[src/rtl/color_result_uart.sv]
// rtl/color_result_uart.sv - debounced red/green verdict latch with 8N1 UART change reporter
//
// Purpose : Debounces the 2-bit colour verdict and commits it as `result`. Every
//           committed change is sent as one ASCII byte ('N', 'R' or 'G') on an 8N1 UART line.
// Ports   : clk          system clock, rising edge
//           rst          asynchronous active-high reset
//           red_green    raw verdict: 00 none, 01 red, 10 green, 11 illegal
//           result       committed verdict
//           result_valid one-cycle pulse on every committed change
//           tx           UART serial output, idle high
//           busy         high while a frame (or CRLF tail) is on the line
// Option  : COLOR_UART_CRLF_EN - when defined, each code byte is followed by 0x0D 0x0A frames.

module color_result_uart #(
    parameter int CLK_FREQ   = 50000000,
    parameter int BAUD       = 115200,
    parameter int STABLE_CYC = 1000000
) (
    input  logic       clk,
    input  logic       rst,
    input  logic [1:0] red_green,
    output logic [1:0] result,
    output logic       result_valid,
    output logic       tx,
    output logic       busy
);

    localparam int BAUD_DIV = CLK_FREQ / BAUD;
    localparam int BW       = $clog2(BAUD_DIV);
    localparam int CW       = $clog2(STABLE_CYC);
    localparam logic [BW-1:0] BAUD_MAX = BW'(BAUD_DIV - 1);
    localparam logic [CW-1:0] CNT_MAX  = CW'(STABLE_CYC - 1);

    typedef enum logic [1:0] {
        S_IDLE  = 2'd0,
        S_START = 2'd1,
        S_DATA  = 2'd2,
        S_STOP  = 2'd3
    } tx_state_t;

    function automatic logic [7:0] code_byte(input logic [1:0] v);
        case (v)
            2'b01:   code_byte = 8'h52;
            2'b10:   code_byte = 8'h47;
            default: code_byte = 8'h4E;
        endcase
    endfunction

    // ---------------------------------------------------------------- debounce
    logic [1:0]    samp_q;
    logic [CW-1:0] cnt_q;
    logic          commit;

    // The illegal code never commits, so result keeps its previous value.
    assign commit = (cnt_q == CNT_MAX) && (samp_q != result) && (samp_q != 2'b11);

    always_ff @(posedge clk or posedge rst) begin
        if (rst) begin
            samp_q       <= 2'b00;
            cnt_q        <= '0;
            result       <= 2'b00;
            result_valid <= 1'b0;
        end else begin
            samp_q <= red_green;
            if (red_green != samp_q)
                cnt_q <= '0;
            else if (cnt_q != CNT_MAX)
                cnt_q <= cnt_q + 1'b1;
            result_valid <= commit;
            if (commit)
                result <= samp_q;
        end
    end

    // ------------------------------------------------------- pending + TX FSM
    tx_state_t     state_q, state_d;
    logic [BW-1:0] baud_q, baud_d;
    logic [2:0]    bit_q, bit_d;
    logic [7:0]    shift_q, shift_d;
    logic          pend_q, pend_d;
    logic [7:0]    pend_byte_q, pend_byte_d;
    logic          load;
`ifdef COLOR_UART_CRLF_EN
    logic [1:0]    seq_q, seq_d;
`endif

    always_ff @(posedge clk or posedge rst) begin
        if (rst) begin
            state_q     <= S_IDLE;
            baud_q      <= '0;
            bit_q       <= 3'd0;
            shift_q     <= 8'h00;
            pend_q      <= 1'b0;
            pend_byte_q <= 8'h00;
`ifdef COLOR_UART_CRLF_EN
            seq_q       <= 2'd0;
`endif
        end else begin
            state_q     <= state_d;
            baud_q      <= baud_d;
            bit_q       <= bit_d;
            shift_q     <= shift_d;
            pend_q      <= pend_d;
            pend_byte_q <= pend_byte_d;
`ifdef COLOR_UART_CRLF_EN
            seq_q       <= seq_d;
`endif
        end
    end

    always_comb begin
        state_d = state_q;
        baud_d  = baud_q;
        bit_d   = bit_q;
        shift_d = shift_q;
        load    = 1'b0;
`ifdef COLOR_UART_CRLF_EN
        seq_d   = seq_q;
`endif
        case (state_q)
            S_IDLE: begin
                baud_d = '0;
                bit_d  = 3'd0;
                if (pend_q) begin
                    load    = 1'b1;
                    shift_d = pend_byte_q;
                    state_d = S_START;
`ifdef COLOR_UART_CRLF_EN
                    seq_d   = 2'd0;
`endif
                end
            end
            S_START: begin
                if (baud_q == BAUD_MAX) begin
                    baud_d  = '0;
                    state_d = S_DATA;
                end else begin
                    baud_d = baud_q + 1'b1;
                end
            end
            S_DATA: begin
                if (baud_q == BAUD_MAX) begin
                    baud_d  = '0;
                    shift_d = {1'b0, shift_q[7:1]};
                    bit_d   = bit_q + 3'd1;
                    if (bit_q == 3'd7)
                        state_d = S_STOP;
                end else begin
                    baud_d = baud_q + 1'b1;
                end
            end
            default: begin
                if (baud_q == BAUD_MAX) begin
                    baud_d = '0;
`ifdef COLOR_UART_CRLF_EN
                    // The CR/LF tail always finishes before a pending code byte goes out.
                    if (seq_q != 2'd2) begin
                        shift_d = (seq_q == 2'd0) ? 8'h0D : 8'h0A;
                        seq_d   = seq_q + 2'd1;
                        state_d = S_START;
                    end else if (pend_q) begin
                        load    = 1'b1;
                        shift_d = pend_byte_q;
                        seq_d   = 2'd0;
                        state_d = S_START;
                    end else begin
                        state_d = S_IDLE;
                    end
`else
                    // Back-to-back frame: no idle bit between stop and the next start.
                    if (pend_q) begin
                        load    = 1'b1;
                        shift_d = pend_byte_q;
                        state_d = S_START;
                    end else begin
                        state_d = S_IDLE;
                    end
`endif
                end else begin
                    baud_d = baud_q + 1'b1;
                end
            end
        endcase
    end

    // Single-entry slot: a commit always wins, even on the cycle the old byte is loaded.
    always_comb begin
        pend_d      = pend_q;
        pend_byte_d = pend_byte_q;
        if (load)
            pend_d = 1'b0;
        if (commit) begin
            pend_d      = 1'b1;
            pend_byte_d = code_byte(samp_q);
        end
    end

    // Decoded from state flops so reset forces the line high without waiting for a clock.
    always_comb begin
        tx = 1'b1;
        case (state_q)
            S_START: tx = 1'b0;
            S_DATA:  tx = shift_q[0];
            default: tx = 1'b1;
        endcase
    end

    assign busy = (state_q != S_IDLE);

endmodule
[config.mk]
export PLATFORM = asap7
export DESIGN_NAME = color_result_uart
export DESIGN_NICKNAME = d
export VERILOG_FILES = /design/src/rtl/color_result_uart.sv
export SDC_FILE = /design/constraint.sdc
export NUM_CORES = 1
export LEC_CHECK = 0
export BUFFER_PORTS_ARGS = -buffer_cell BUFx2_ASAP7_75t_R
export CORE_MARGIN = 0.5
export CORE_UTILIZATION = 37
export CORNER = TC
export CTS_CLUSTER_DIAMETER = 50
export CTS_CLUSTER_SIZE = 10
export DETAILED_ROUTE_END_ITERATION = 16
export SYNTH_ARGS = -nofsm -noshare
export SYNTH_HDL_FRONTEND = slang
export SYNTH_SLANG_ARGS = --single-unit
export TNS_END_PERCENT = 30
[constraint.sdc]
# times in ps, capacitances in fF
create_clock -name clk -period 435 [get_ports clk]
set_clock_uncertainty 10 [all_clocks]
set_input_delay 21.75 -clock clk [delete_from_list [all_inputs] [get_ports clk]]
set_output_delay 21.75 -clock clk [all_outputs]
set_load 10 [all_outputs]
Word level (Yosys, flattened, before mapping)
Index checks and enable logic that the tools add are counted.
- word-level logic and storage cells: 65
- output and inout bits: 5
- bits in registers: 56
- reductions and logical operators: 12
- bitwise gates (word level): 1
- muxes and demuxes: 24
- eq/ne operators: 15
- add/sub/neg operators: 3
- operators by type and width (operator ; count):
    $mux 20 ; 2
    $mux 8 ; 3
    $pmux 8 s3 ; 1
    $add 20x1->20 const B ; 1
    $eq 20x20->1 const B ; 1
    $ne 20x20->1 const B ; 1
    $mux 9 ; 2
    $mux 2 ; 5
    $ne 2x2->1 const B ; 5
    $pmux 5 s2 ; 1
    $reduce_bool 2->1 ; 5
    $add 9x1->9 const B ; 1
    $eq 9x9->1 const B ; 1
    $pmux 2 s3 ; 1
    $pmux 3 s2 ; 1
    $mux 1 ; 5
    $reduce_and 5->1 ; 1
    $eq 2x1->1 const B ; 2
    $eq 2x2->1 const B ; 2
    $ne 2x2->1 ; 2
    $pmux 1 s2 ; 2
    $add 3x1->3 const B ; 1
    $eq 3x3->1 const B ; 1
    $mux 3 ; 1
    other kinds (6) ; 7

Longest topological paths before layout
Gate-level depths: netlist (run 1).
- word-level depth: 5
- gate-level depth with buffers: 6
- depth with buffers taken out: 5

Worst setup path after synthesis (run 1)
OpenSTA, ideal clock, no wires.
- kind: register to register
- start: register cnt_q[0]
- end: register cnt_q[14]
- period minus slack after synthesis: 324.8 ps
- slack: 110.2 ps
- stages on the path, launching flop included: 7
- buffers on the path: 1
- library setup time: 18.8 ps
- arrival: 296.1 ps
- cell sequence: DFFASRHQNx1 -> OR5x1 -> OR4x1 -> BUFx6f -> OR3x1 -> XOR2x2 -> AND2x2
- longest elaborated chain between the ends: 3
- RTL lines (element ; line ; RTL):
    from (decl) ; 51 ; logic [CW-1:0] cnt_q;
    from (signal assigned) ; 68 ; cnt_q <= cnt_q + 1'b1;
    $add 20x1->20 ; 68 ;
    $mux 20 ; 67 ; else if (cnt_q != CNT_MAX)
    $mux 20 ; 65 ; if (red_green != samp_q)
Parallel ways exist; a longest one is shown, timed or not. The select of a mux whose other input is x is not followed.
A chain may end at the register's enable or synchronous reset.

Worst setup path in the final report (run 1)
Ends and elaborated chain as after synthesis.

==> impl_metrics.yaml, run 1 <==
timing:
  final_max_slew_violation_count: 0
  max_slew.worst_pin.slew_ps: 228
  worst_slew_margin_rel: 0.287
  final_hold_viol_count: 1
  rsz_0062_raised_after_global_routing: "no"
  setup-tns-final_ps: 0
  period_minus_slack_ps: 351
  timing.fmax_ghz: 2.85
  timing.hold.ws_ps: -0.630
  timing.final.setup_violations: 0
  period_share: 0.807
yosys:
  synth_warnings: 1
  post-synth-top-area-cell: "DFFASRHQNx1"
  postSynthCellCount: 247
  yosys.area.top_type_share: 0.518
  ys_dominant_reg_cell: "DFFASRHQNx1"
  synth_cell_types: 30
  synth_area_leaders: "DFFASRHQNx1, AND3x1, NAND2x1, AO21x1, OR3x1"
  avg_synthesized_cell_area_um2: 0.154
  ys_async_sr_fraction: 1.00
  synth-seq-cells: 52
  synth.cell_area_um2: 38.1
  synth_sequential_area_ratio: 0.518
critical_path:
  cp.arrival_ps: 385
  critical_path_depth: 5
  crit_path_start: "cnt_q[0]"
  cp.required_ps: 469
  critical_path_peak_fanout: 8
  critPathLaunchType: "register"
  critPathTopFamily: "simple AND/OR/NAND/NOR gates"
  critical_path.reg2reg.startpoint: "cnt_q[0]"
  path_class: "register to register"
  worst-r2r-cell-count: 5
  setup.worst_path.end: "cnt_q[14]"
  worst_path_largest_cell_delay_ps: 88
  critical-path-slowest-cell: "DFFASRHQNx1"
  worst_setup_path_end_kind: "register"
  rr_endpoint: "cnt_q[14]"
  worstPathCellList: "OR5x1 -> OR4x1 -> OR3x1 -> XOR2x2 -> AND2x2"
  path_buf_inv: 0
  rrSetupSlack_ps: 84
routing:
  antenna_left: 0
  drt_drc_violations_left: 0
  post_drt_via_cell_ratio: 6.20
  vias: 2413
  drt-initial-drc-count: 84
  first_pass_iters: 3
  routed_wirelength_um: 597
  routedWlPerCell_um: 1.53
clock_network:
  clk_root_buffer_cell: "BUFx2"
  tritoncts: "built"
  max-clock-path-buffers: 2
  cts_resized: 0
  cts_buffers: 5
  cts.htree.levels: 2
  cts.clk_slew.worst_paths_ps: 48
  clk_latency_ps: 60
  clkSinkCount: 52
  cts_post_setup_buffers_inserted: 0
power_and_ir_drop:
  total_power_mw: 0.164
  p_leak_nw: 29.1
  vdd_drop_max_mv: 1.47
  p_per_area_nw_per_um2: 3720
run_status:
  status: "finished, violations left"
  violations_in_the_final_reports: "hold timing"
placed_design:
  dp.cells: 373
  dpl.hpwl_um: 406
  placement.io_buffers: 8
  place_congestion: 0.506
  post_dp_cell_area_um2: 42.5
die:
  core_region_area_um2: 101
  die-height_um: 11.1
  pin_count: 9
  initial_utilization: 0.378
  dieWidth_um: 11.1
  fp.dieArea_um2: 124
  fp-row-count: 37
final_layout:
  final.fill_count: 511
  finish.utilization: 0.437
  antennaDiodeCount: 0
  share_of_post_route_cells_with_drive_strength_above_1: 0.213
  nNetsFinal: 318
  area_delta_synth_final_pct: 15.7
  layout.cells.non_filler: 389
  final_area_um2: 44.1
grt:
  grt_overall_usage: 0.0640
  number_of_global_route_vias_before_repair: 2297
  grt_start_max_net_pins: 53
  grt_pass1_wl_mm: 1.04
  grt_overflow_total: 0
hold_path:
  hp-class: "input port to async pin"
flow_run:
  max_cap_violations: 0
## flip-flops by register name, summed over array words and instances (netlist names)
| name | flops |
|---|---|
| baud_q | 9 |
| samp_q | 2 |
| cnt_q | 20 |
| shift_q | 7 |
| result | 2 |
| pend_byte_q | 5 |
| pend_q | 1 |
| state_q | 2 |
| bit_q | 3 |
| result_valid | 1 |
## power by group
group | internal (mW) | switching [mW] | total (mW)
Clock | 0.0245 | 0.0483 | 0.0728
Sequential | 0.0776 | 0.00135 | 0.0789
Combinational | 0.00324 | 0.00901 | 0.0123
## cell usage in the layout, fill, tap and decap left out, types with 3 or more instances in the layout
master,instances
OA211x2,6
INVx1,22
BUFx2,21
OR2x2,10
AND2x2,7
NAND2x1,20
TIEHIx1,52
AO21x1,15
XOR2x2,5
NOR2x1,5
OA21x2,8
AOI211x1,5
DFFASRHQNx1,52
AND3x1,24
AOI21x1,6
AND4x1,4
OAI21x1,11
OR3x1,15
OR5x1,3
OR4x1,6
## worst min path at each step
stage	endpoint	from	cells past startpoint
finish	cnt_q[14]	rst	2
global route	baud_q[3]	rst	2
CTS	baud_q[3]	rst	2
detailed placement	samp_q[1]	red_green[1]	1
global placement	samp_q[1]	red_green[1]	1
floorplan	samp_q[0]	red_green[0]	0
## logic make-up after synthesis
kind of cell | after synthesis | share of synthesized area
compound gates | 55 | 0.163
xor+xnor | 7 | 0.0295
buf+inv | 31 | 0.0436
flops | 52 | 0.518
other cells | 1 | 0.00115
simple gates | 101 | 0.245
## synthesized netlist by cell type, types with 2 or more instances
cell / instances
NOR2x1: 5
AOI211x1: 5
OA21x2: 8
AND3x1: 24
AND5x1: 2
INVx1: 23
AO221x1: 2
OR3x1: 15
OAI21x1: 11
AND3x2: 2
XOR2x2: 5
OR4x1: 6
AOI21x1: 6
OR5x1: 3
AO21x1: 15
NAND2x1: 20
OA211x2: 6
DFFASRHQNx1: 52
BUFx2: 7
XNOR2x2: 2
AND4x1: 4
OR2x2: 10
AND2x2: 7
## cell type report
type | instances | area (um^2) | area share
Timing Repair Buffer | 17 | 1.25 | 0.0285
Inverter | 23 | 1.02 | 0.0232
Clock buffer | 6 | 0.569 | 0.0129
Multi-Input combinational cell | 163 | 16.7 | 0.378
Tap cell | 74 | 2.16 | 0.0490
Clock inverter | 2 | 0.408 | 0.00927
Sequential cell | 52 | 19.7 | 0.447
Tie cell | 52 | 2.27 | 0.0516
## worst reg2reg max path, stage delays in order (launching register included)
cell and delay, ps:
DFFASRHQNx1 88, OR5x1 67, OR4x1 68, OR3x1 48, XOR2x2 38, AND2x2 19
## routing by layer
layer	up-vias	routed length, um	track usage
M1	942	-	-
M2	1405	262	0.158
M3	55	306	0.126
M4	11	18	0.0144
M5	0	9	0.0149
M6	0	0	0
M7	-	0	0
## stage by stage
stage | hold slack (ps) | setup WS (ps)
3_3_place_gp | 19.4 | 96.2
3_5_place_dp | 19.6 | 91.8
5_1_grt | 5.97 | 71.1
2_1_floorplan | 1.37 | 110
4_1_cts | 0.674 | 84.0
6_report | -0.630 | 84.1
## what timing repair did
action / 4_1_cts / 5_1_grt
endpoints found under the hold margin: 2 / 0
endpoints found under the setup margin: 0 / 0
hold buffers: 8 / 0
(Power assumes the default switching activity.)
==> run 2, diff against run 1 <==
- clock period: 435 -> 330 ps (I/O delays scaled with it)
==> run 2 against run 1 <==
The flow now finishes without violations. Non-clock buffer count rose by 13. Die area did not move. Wire length is 0.34% higher. Combinational power rose by 46%. Sequential cell count stayed put. Sequential share of layout area shrank 1.0 points. Global-route usage is 0.088 points lower. Critical path type unchanged. Critical endpoint is now cnt_q[17].
==> impl_metrics.yaml, run 2 (synthesis results as in run 1) <==
run_status:
  status: "completed"
critical_path:
  crit_path_start: "cnt_q[2]"
  critical_path.reg2reg.startpoint: "cnt_q[2]"
  setup.worst_path.end: "cnt_q[17]"
  critPathTopFamily: "simple AND/OR/NAND/NOR gates"
  path_buf_inv: 0
  worst_setup_path_end_kind: "register"
  worstPathCellList: "OR5x1 -> OR4x1 -> OR3x1 -> XOR2x2 -> AND2x2"
  cp.required_ps: 365
  worst-r2r-cell-count: 5
  rr_endpoint: "cnt_q[17]"
  critical_path_depth: 5
  critPathLaunchType: "register"
  worst_path_largest_cell_delay_ps: 78
  cp.arrival_ps: 352
  path_class: "register to register"
  rrSetupSlack_ps: 13
  critical_path_peak_fanout: 4
  critical-path-slowest-cell: "DFFASRHQNx1"
final_layout:
  antennaDiodeCount: 0
  nNetsFinal: 331
  top_regs: "cnt_q (20), baud_q (9), shift_q (7)"
  largest_register_ff_count: 20
  largest_register: "cnt_q"
  final_cell_mix: "DFFASRHQNx1, TIEHIx1, AND3x1"
  area_delta_synth_final_pct: 18.5
  share_of_post_route_cells_with_drive_strength_above_1: 0.244
grt:
  grt_pass1_wl_mm: 1.02
  grt_start_max_net_pins: 53
  top_usage_layer: "M2"
  grt_overflow_total: 0
  use_m3: 0.128
  grtUsagem2: 0.152
  number_of_global_route_vias_before_repair: 2285
  grt_use_m4: 0.0137
  grt_overall_usage: 0.0631
routing:
  drt-initial-drc-count: 52
  post_drt_via_cell_ratio: 6.17
  m2Wirelength_um: 248
  routedWlPerCell_um: 1.49
  first_pass_iters: 3
  antenna_left: 0
  routed-wl-m4_um: 32
  drt_drc_violations_left: 0
  m3_routed_wl_um: 309
  vias: 2480
  routed_wirelength_um: 599
clock_network:
  clk_latency_ps: 61
  cts_post_setup_buffers_inserted: 0
  cts_hold_buf: 9
  cts_buffers: 5
  max-clock-path-buffers: 2
  clk_root_buffer_cell: "BUFx2"
  cts.clk_slew.worst_paths_ps: 53
  clkSinkCount: 52
  tritoncts: "built"
  cts.htree.levels: 2
  cts_resized: 0
die:
  fp-row-count: 37
  pin_count: 9
  die-height_um: 11.1
  core_region_area_um2: 101
  dieWidth_um: 11.1
  initial_utilization: 0.378
  fp.dieArea_um2: 124
power_and_ir_drop:
  vdd_drop_max_mv: 1.76
  p_per_area_nw_per_um2: 4660
  p_leak_nw: 31.4
hold_path:
  hp-class: "input port to register"
timing:
  timing.fmax_ghz: 3.16
  max_slew.worst_pin.slew_ps: 226
  setup-tns-final_ps: 0
  worst_slew_margin_rel: 0.293
  period_minus_slack_ps: 317
  final_hold_viol_count: 0
  rsz_0062_raised_after_global_routing: "no"
  postLayoutSetupSlackWorst_ps: 13.1
  timing.final.setup_violations: 0
  final_max_slew_violation_count: 0
  period_share: 0.960
placed_design:
  placement.io_buffers: 8
  place_congestion: 0.514
  dpl.hpwl_um: 426
  detailedPlace.worstSlack_ps: 23.5
flow_run:
  max_cap_violations: 0
-- run 2: cell types whose count changed in the layout (fill, tap and decap cells not counted) --
cell,previous run,this run
BUFx3,1,13
CKINVDCx6p67,0,1
BUFx2,21,22
CKINVDCx5p33,1,0
BUFx10,1,0
INVx5,0,1
-- run 2: metrics by stage --
step / hold slack, ps / util / std cells / power, mW / instance area, um^2
3_5_place_dp: 14.5 / 0.432 / 385 / 0.124 / 43.6
5_1_grt: 3.70 / 0.447 / 402 / 0.219 / 45.1
6_report: 7.62 / 0.447 / 402 / 0.210 / 45.1
2_1_floorplan: -3.88 / - / 298 / 0.121 / 40.3
3_3_place_gp: 14.2 / 0.432 / 385 / 0.124 / 43.6
4_1_cts: 3.64 / 0.447 / 402 / 0.214 / 45.1
-- run 2: area by class of cell --
type	count	area [um^2]
fillers	533	55.8
flip-flops and latches	52	19.7
multi-input cells	163	16.7
repair buffers	30	2.38
tie cells	52	2.27
well taps	74	2.16
inverters	23	1.02
clock inverters	3	0.539
clock buffers	5	0.365
-- run 2: power by group --
group          internal [mW]  switching [mW]
sequential             0.102         0.00117
combinational        0.00517          0.0128
clock                 0.0223          0.0666
total                  0.130          0.0805
-- run 2: how the worst min path moves through the flow --
stage	end	slack, ps	depth (start not counted)	startpoint
floorplan	samp_q[0]	-4	0	red_green[0]
global placement	samp_q[0]	14	1	red_green[0]
detailed placement	samp_q[0]	15	1	red_green[0]
CTS	samp_q[0]	4	5	red_green[0]
global route	samp_q[0]	4	5	red_green[0]
finish	samp_q[0]	8	5	red_green[0]
-- run 2: metal layers --
| layer | vias to the layer above | share of wire |
|---|---|---|
| M1 | 968 | - |
| M2 | 1403 | 0.41 |
| M3 | 98 | 0.52 |
| M4 | 11 | 0.053 |
| M5 | 0 | 0.015 |
| M6 | 0 | 0 |
| M7 | - | 0 |
-- run 2: worst min-delay path, stage by stage --
cell,delay [ps]
BUFx2,15
BUFx2,17
BUFx2,17
BUFx2,19
BUFx2,18
